<file path="src/rtl/sudoku_group_controller.sv">
// rtl/sudoku_group_controller.sv - one elimination pass over a 9-cell sudoku group
// Reads each cell's value over the shared bus, broadcasts the unused-digit mask, then promotes singletons.
module sudoku_group_controller (
    input  logic       clk,
    input  logic       reset,
    input  logic       start,
    input  logic [9:1] bus_in,
    input  logic [8:0] cell_solved,
    input  logic [8:0] cell_singleton,
    output logic [9:1] bus_out,
    output logic       bus_drive,
    output logic [1:0] cell_address,
    output logic [8:0] cell_oe,
    output logic       cell_we,
    output logic       latch_valid,
    output logic       latch_singleton,
    output logic       busy,
    output logic       done,
    output logic       conflict,
    output logic       changed
);
    typedef enum logic [2:0] {IDLE, READ, ELIM, SINGLE, DONE} state_t;

    state_t     state_q, state_d;
    logic [3:0] index_q, index_d;
    logic [9:1] mask_q, mask_d;
    logic [9:1] bus_out_q, bus_out_d;
    logic [8:0] cell_oe_q, cell_oe_d;
    logic       bus_drive_q, bus_drive_d;
    logic       latch_valid_q, latch_valid_d;
    logic       latch_singleton_q, latch_singleton_d;
    logic       busy_q, busy_d;
    logic       done_q, done_d;
    logic       conflict_q, conflict_d;
    logic       changed_q, changed_d;

    // Only the value register is ever read, and this block never writes cells.
    assign cell_address    = 2'd0;
    assign cell_we         = 1'b0;
    assign bus_out         = bus_out_q;
    assign bus_drive       = bus_drive_q;
    assign cell_oe         = cell_oe_q;
    assign latch_valid     = latch_valid_q;
    assign latch_singleton = latch_singleton_q;
    assign busy            = busy_q;
    assign done            = done_q;
    assign conflict        = conflict_q;
    assign changed         = changed_q;

    // Strobes are computed for the next state so they are registered yet aligned with it.
    always_comb begin
        state_d           = state_q;
        index_d           = index_q;
        mask_d            = mask_q;
        conflict_d        = conflict_q;
        changed_d         = changed_q;
        bus_out_d         = 9'h000;
        cell_oe_d         = 9'h000;
        bus_drive_d       = 1'b0;
        latch_valid_d     = 1'b0;
        latch_singleton_d = 1'b0;
        done_d            = 1'b0;
        case (state_q)
            IDLE: begin
                if (start) begin
                    state_d    = READ;
                    index_d    = 4'd0;
                    mask_d     = 9'h000;
                    conflict_d = 1'b0;
                    changed_d  = 1'b0;
                    cell_oe_d  = 9'h001;
                end
            end
            READ: begin
                mask_d = mask_q | bus_in;
                if ((bus_in & mask_q) != 9'h000) begin
                    conflict_d = 1'b1;
                end
                if (index_q == 4'd8) begin
                    state_d       = ELIM;
                    bus_drive_d   = 1'b1;
                    latch_valid_d = 1'b1;
                    bus_out_d     = ~(mask_q | bus_in);
                end else begin
                    index_d   = index_q + 4'd1;
                    cell_oe_d = 9'h001 << (index_q + 4'd1);
                end
            end
            ELIM: begin
                state_d           = SINGLE;
                latch_singleton_d = 1'b1;
            end
            SINGLE: begin
                state_d   = DONE;
                changed_d = |(cell_singleton & ~cell_solved);
                done_d    = 1'b1;
            end
            DONE: begin
                state_d = IDLE;
            end
            default: begin
                state_d = IDLE;
            end
        endcase
        busy_d = (state_d != IDLE);
    end

    always_ff @(posedge clk) begin
        if (!reset) begin
            state_q           <= IDLE;
            index_q           <= 4'd0;
            mask_q            <= 9'h000;
            bus_out_q         <= 9'h000;
            cell_oe_q         <= 9'h000;
            bus_drive_q       <= 1'b0;
            latch_valid_q     <= 1'b0;
            latch_singleton_q <= 1'b0;
            busy_q            <= 1'b0;
            done_q            <= 1'b0;
            conflict_q        <= 1'b0;
            changed_q         <= 1'b0;
        end else begin
            state_q           <= state_d;
            index_q           <= index_d;
            mask_q            <= mask_d;
            bus_out_q         <= bus_out_d;
            cell_oe_q         <= cell_oe_d;
            bus_drive_q       <= bus_drive_d;
            latch_valid_q     <= latch_valid_d;
            latch_singleton_q <= latch_singleton_d;
            busy_q            <= busy_d;
            done_q            <= done_d;
            conflict_q        <= conflict_d;
            changed_q         <= changed_d;
        end
    end
endmodule

</file>
<file path="config.mk">
export PLATFORM = ihp-sg13g2
export DESIGN_NAME = sudoku_group_controller
export DESIGN_NICKNAME = d
export VERILOG_FILES = /design/src/rtl/sudoku_group_controller.sv
export SDC_FILE = /design/constraint.sdc
export NUM_CORES = 1
export LEC_CHECK = 0
export BUFFER_PORTS_ARGS = -buffer_cell sg13g2_buf_4
export CORE_MARGIN = 20
export CORE_UTILIZATION = 46
export CTS_BUF_LIST = sg13g2_buf_16
export DETAILED_ROUTE_END_ITERATION = 7
export PLACE_DENSITY = 0.77
export SKIP_CTS_REPAIR_TIMING = 1
export SLEW_MARGIN = 30
export SYNTH_ARGS = -nofsm -noshare
export SYNTH_HDL_FRONTEND = slang
export SYNTH_SLANG_ARGS = --single-unit
export TNS_END_PERCENT = 10
</file>
<file path="constraint.sdc">
create_clock -name clk -period 0.85 [get_ports clk]
set_input_delay 0.0425 -clock clk [delete_from_list [all_inputs] [get_ports clk]]
set_output_delay 0.0425 -clock clk [all_outputs]
set_load 0.05 [all_outputs]
</file>
==> results.json, run 1 <==
{
  "multi_input_area_um2": 1050,
  "violations": "negative setup slack",
  "wirelength_mm": 6.13,
  "critPathLaunchType": "flip-flop",
  "pin_count": 58,
  "cts.path.max_buffers": 2,
  "port_buffers": 54,
  "end_kind": "flip-flop",
  "swShare_pct": 15.4,
  "grt_use_total_pct": 5.82,
  "grt_pass1_wl_mm": 9.66,
  "relSlewSlack_pct": 91.3,
  "whs_ns": 0.0217,
  "r2r_slack_ns": -0.05,
  "fin_cells": 289,
  "worst_clock_skew_ns": 0.00402,
  "ys_types": 29,
  "worst_hold_path_type": "input pin to flip-flop",
  "regArea_um2": 1920,
  "p_sw_w": 0.000773,
  "cts_made_buffers": 9,
  "internal_power_w": 0.00424,
  "period_share_pct": 106,
  "fp.dieH_um": 123,
  "fill_cells": 282,
  "rr_worst_depth": 5,
  "finalPower_w": 0.00502,
  "hp-start": "bus_in[6]",
  "power_per_cell_area_nw_per_um2": 1040,
  "combPwrFrac_pct": 5.8,
  "place_area_um2": 4280,
  "crit_fanout": 5,
  "synth_area_um2": 3130,
  "ant_nets": 0,
  "cts_sinks": 39,
  "via_per_inst": 5.07,
  "die_area_um2": 15000,
  "gr-total-overflow": 0,
  "required_ns": 0.87,
  "grt_setup_unrepaired": "yes",
  "dp_hpwl_mm": 4.93,
  "ys_ff_latch": 39,
  "maxCapViolCount": 0,
  "num_rows": 21,
  "layout.nets": 314,
  "path_clk_slew_ns": 0.02,
  "tightest_slew_ns": 0.218,
  "avgSynthCellArea_um2": 19.6,
  "h-tree-depth": 3,
  "layout_setup_ws_ns": -0.0517,
  "clockPowerShare_pct": 43.0,
  "p_leak_nw": 150,
  "final_hold_viol_count": 0,
  "diodes": 0,
  "design_area_um2": 4810,
  "outcome": "finished with violations",
  "ys_seq_area_share_pct": 61.0,
  "syn2layout_area_growth_pct": 53.4,
  "rr_startpoint": "done",
  "drt_iter0_markers": 64,
  "core_area_um2": 6520,
  "yosysWarnings": 1,
  "drt_first_pass_iters": 4,
  "vias": 1465,
  "period_minus_slack_ns": 0.902,
  "vdd_drop_max_mv": 7.84,
  "drc": 0,
  "cts_tree": "done",
  "grt_pass1_vias": 1527,
  "finalSetupTns_ns": -0.315,
  "grt_max_degree": 9,
  "cp_data_arrival_time_ns": 0.92,
  "clk_latency_ns": 0.16,
  "p_seq_share_pct": 51.2,
  "initial_core_util_pct": 48.1,
  "fp.dieW_um": 123,
  "crit_type": "flip-flop to flip-flop",
  "hold_path_end": "bus_out[6]",
  "fmax_ghz": 1.11,
  "whs_path_depth": 2,
  "drive_gt1_share_pct": 33.2,
  "antenna_found_initial": 0,
  "slew_violations": 0,
  "place_congestion": 0.570,
  "netlist_instances": 160,
  "root_buffer": "buf_16",
  "wl_per_cell_um": 21.2,
  "dp_cells": 269,
  "setup_viol": 21,
  "taps": 0,
  "drv_fanout": 0,
  "r2r_end": "index_q[3]"
}
-- final cells by class --
type / count / share of cell area (%)
sequential: 39 / 39.9
clock inverter: 7 / 0.792
clock buffer: 9 / 8.49
timing repair buffer: 85 / 21.7
tie: 42 / 6.34
inverter: 8 / 0.943
multi-input combinational: 99 / 21.8
-- synth_stat cells (all sizes together) --
master / number / share of area [%]
buf: 12 / 4.9
nand2b: 11 / 3.2
a22oi: 13 / 4.5
nand3b: 3 / 1.2
nor2b: 2 / 0.58
and3: 1 / 0.41
nor3: 16 / 6.5
nand4: 4 / 1.4
a21oi: 3 / 0.87
a221oi: 2 / 0.93
nand3: 4 / 1.2
nor2: 15 / 3.7
and2: 4 / 1.2
tiehi: 1 / 0.23
inv: 8 / 1.4
xnor2: 1 / 0.46
nor4: 4 / 1.7
nand2: 7 / 1.6
a21o: 1 / 0.41
tielo: 1 / 0.23
dfrbpq: 39 / 61
or4: 1 / 0.46
o21ai: 7 / 2.0
-- cell usage in the layout, fill, tap and decap left out, types with 4 or more instances in the layout --
cell type / count
inv_1: 14
dfrbpq_2: 5
nand4_1: 4
dfrbpq_1: 34
buf_16: 9
nor3_1: 8
a22oi_1: 13
nand2b_1: 10
buf_4: 57
o21ai_1: 7
nand2_1: 6
nor3_2: 8
buf_1: 20
buf_2: 8
and2_1: 4
nor2_1: 13
tiehi: 39
nand3_1: 4
-- power by group through the flow --
stage                     Combinational [W]  Clock, W  Sequential (W)
after global routing               0.000319   0.00227         0.00257
after detailed placement           0.000275         0         0.00258
final                              0.000293   0.00216         0.00257
after floorplan                    0.000139         0         0.00260
after CTS                          0.000277   0.00220         0.00256
after global placement             0.000271         0         0.00258
-- logic make-up after synthesis --
group	share of synthesized area [%]
and+or+nand+nor	23.1
DFF	61.0
AOI/OAI and AO/OA	8.73
buffers and inverters	6.25
other	0.463
xor gates and xnor gates	0.463
-- worst max-delay path by stage --
stage | cells after the start | slack [ns] | end | start
2_1_floorplan | 4 | -0.02 | cell_oe[1] | done
3_5_place_dp | 5 | -0.07 | cell_oe[7] | state_q[1]
3_3_place_gp | 5 | -0.04 | cell_oe[5] | state_q[1]
6_report | 5 | -0.05 | index_q[3] | done
5_1_grt | 5 | -0.10 | mask_q[4] | done
4_1_cts | 5 | -0.09 | cell_oe[1] | state_q[1]
-- worst max-delay path, cell delays in order (launching register included) --
cell and delay [ns]:
dfrbpq_2 0.20, nand2b_1 0.13, nor2_2 0.14, buf_2 0.12, o21ai_1 0.06, a221oi_1 0.12
-- state kept, by name (all words and copies together) (netlist names), 2 cells and up --
signal   count
bus_out      9
index_q      4
mask_q       9
state_q      2
cell_oe      9
-- layer usage --
metal   wire [um]  global-route usage (%)  up-vias
Metal5          0                       0        -
Metal4        128                       0        0
Metal3       2800                    9.38       26
Metal2       3200                    14.6      640
Metal1          -                       -      799
-- per-stage QoR --
| stage | worst slack [ns] | utilization (%) |
|---|---|---|
| floorplan | -0.0174 | - |
| global placement | -0.0427 | 65.6 |
| detailed placement | -0.0692 | 65.6 |
| CTS | -0.0904 | 72.5 |
| global route | -0.104 | 73.8 |
| finish | -0.0517 | 73.8 |
(Power assumes the default switching activity.)
==> run 2: changes to the inputs <==
MAX_ROUTING_LAYER = Metal4   (was not set)
==> results.json, run 2 (synthesized netlist as in run 1, its figures left out) <==
{
  "r2r_slack_ns": -0.04,
  "whs_ns": 0.0214,
  "antenna_found_initial": 0,
  "required_ns": 0.87,
  "critPathLaunchType": "flip-flop",
  "setup_viol": 21,
  "drt_first_pass_iters": 4,
  "cts_tree": "done",
  "vdd_drop_max_mv": 7.83,
  "diodes": 0,
  "crit_family": "simple AND/OR/NAND/NOR gates",
  "h-tree-depth": 3,
  "layout_common_cells": "buf_4 (57), tiehi (39), dfrbpq_1 (35)",
  "relSlewSlack_pct": 91.3,
  "wl_per_cell_um": 21.2,
  "crit_chain": "nand2b_1, nor2_2, buf_2, o21ai_1, a221oi_1",
  "fmax_ghz": 1.12,
  "whs_path_depth": 2,
  "cts_made_buffers": 9,
  "syn2layout_area_growth_pct": 53.6,
  "final_hold_viol_count": 0,
  "initial_core_util_pct": 48.1,
  "clk_latency_ns": 0.16,
  "place_congestion": 0.712,
  "routed-wl-metal3_mm": 2.82,
  "wl_metal4_um": 118,
  "drv_fanout": 0,
  "die_area_um2": 15000,
  "period_minus_slack_ns": 0.894,
  "grt_use_total_pct": 8.14,
  "drive_gt1_share_pct": 33.2,
  "pin_count": 58,
  "grt_pass1_vias": 1525,
  "worst_clock_skew_ns": 0.00385,
  "ant_nets": 0,
  "drt-metal2-wl_mm": 3.20,
  "num_rows": 21,
  "final_util_pct": 73.9,
  "cts.path.max_buffers": 2,
  "r2r_end": "index_q[3]",
  "vias": 1476,
  "gr-total-overflow": 0,
  "slowest_delay_ns": 0.20,
  "layout_setup_ws_ns": -0.0436,
  "rr_startpoint": "done",
  "slew_violations": 0,
  "end_kind": "flip-flop",
  "grt_pass1_wl_mm": 9.73,
  "slowest_stage": "dfrbpq_2",
  "power_per_cell_area_nw_per_um2": 1040,
  "crit_type": "flip-flop to flip-flop",
  "hp-start": "bus_in[2]",
  "cts_sinks": 39,
  "period_share_pct": 105,
  "p_leak_nw": 150,
  "rr_worst_depth": 5,
  "layout_commonest_cell": "buf_4",
  "layout.nets": 314,
  "crit_fanout": 5,
  "path_clk_slew_ns": 0.02,
  "worst_hold_path_type": "input pin to flip-flop",
  "port_buffers": 54,
  "dp_hpwl_mm": 4.93,
  "fp.dieW_um": 123,
  "violations": "negative setup slack",
  "root_buffer": "buf_16",
  "via_per_inst": 5.11,
  "hold_path_end": "bus_out[2]",
  "core_area_um2": 6520,
  "grt_max_degree": 9,
  "tightest_slew_ns": 0.219,
  "fp.dieH_um": 123,
  "outcome": "finished with violations",
  "cp_num_buf_inv": 1,
  "cp_data_arrival_time_ns": 0.92,
  "drt_iter0_markers": 69,
  "grt_setup_unrepaired": "yes",
  "taps": 0,
  "maxCapViolCount": 0,
  "drc": 0,
  "wirelength_mm": 6.13
}
==> run 2: changes by cell type in the layout (fill, tap and decap cells not counted) <==
cell / previous run / this run
dfrbpq_2: 5 / 4
dfrbpq_1: 34 / 35
nor3_1: 8 / 7
nor3_2: 8 / 9
==> run 2: area by class of cell <==
type | instances | area [um2]
flip-flops and latches | 39 | 1920
fillers | 282 | 1700
multi-input cells | 99 | 1050
repair buffers | 85 | 1050
clock buffers | 9 | 408
tie cells | 42 | 305
inverters | 8 | 45.4
clock inverters | 7 | 38.1
==> run 2: worst max path at each step <==
stage | endpoint | cells past startpoint | slack (ns) | from
floorplan | cell_oe[1] | 4 | -0.02 | done
global placement | cell_oe[5] | 5 | -0.04 | state_q[1]
detailed placement | cell_oe[7] | 5 | -0.07 | state_q[1]
CTS | cell_oe[1] | 5 | -0.09 | state_q[1]
global route | mask_q[9] | 5 | -0.10 | done
finish | index_q[3] | 5 | -0.04 | done
==> run 2: layer usage <==
layer,vias to the layer above,part of all wire [%],global-route usage (%)
Metal2,655,52,14.7
Metal1,797,-,-
Metal5,-,0,-
Metal4,0,1.9,0
Metal3,24,46,9.33
==> run 2: stage by stage <==
step | area (um2) | cells | power (W) | setup TNS, ns | setup WS (ns)
after floorplan | 3430 | 200 | 0.00274 | -0.0695 | -0.0174
after global placement | 4280 | 269 | 0.00285 | -0.430 | -0.0427
after detailed placement | 4280 | 269 | 0.00286 | -1.22 | -0.0692
after CTS | 4720 | 285 | 0.00504 | -1.55 | -0.0904
after global routing | 4810 | 289 | 0.00516 | -1.84 | -0.104
final | 4810 | 289 | 0.00502 | -0.339 | -0.0436
==> run 2: report_power, final <==
part	switching (W)	total [W]	internal [W]
Combinational	0.000155	0.000293	0.000138
Sequential	0.0000218	0.00257	0.00254
Clock	0.000601	0.00216	0.00156
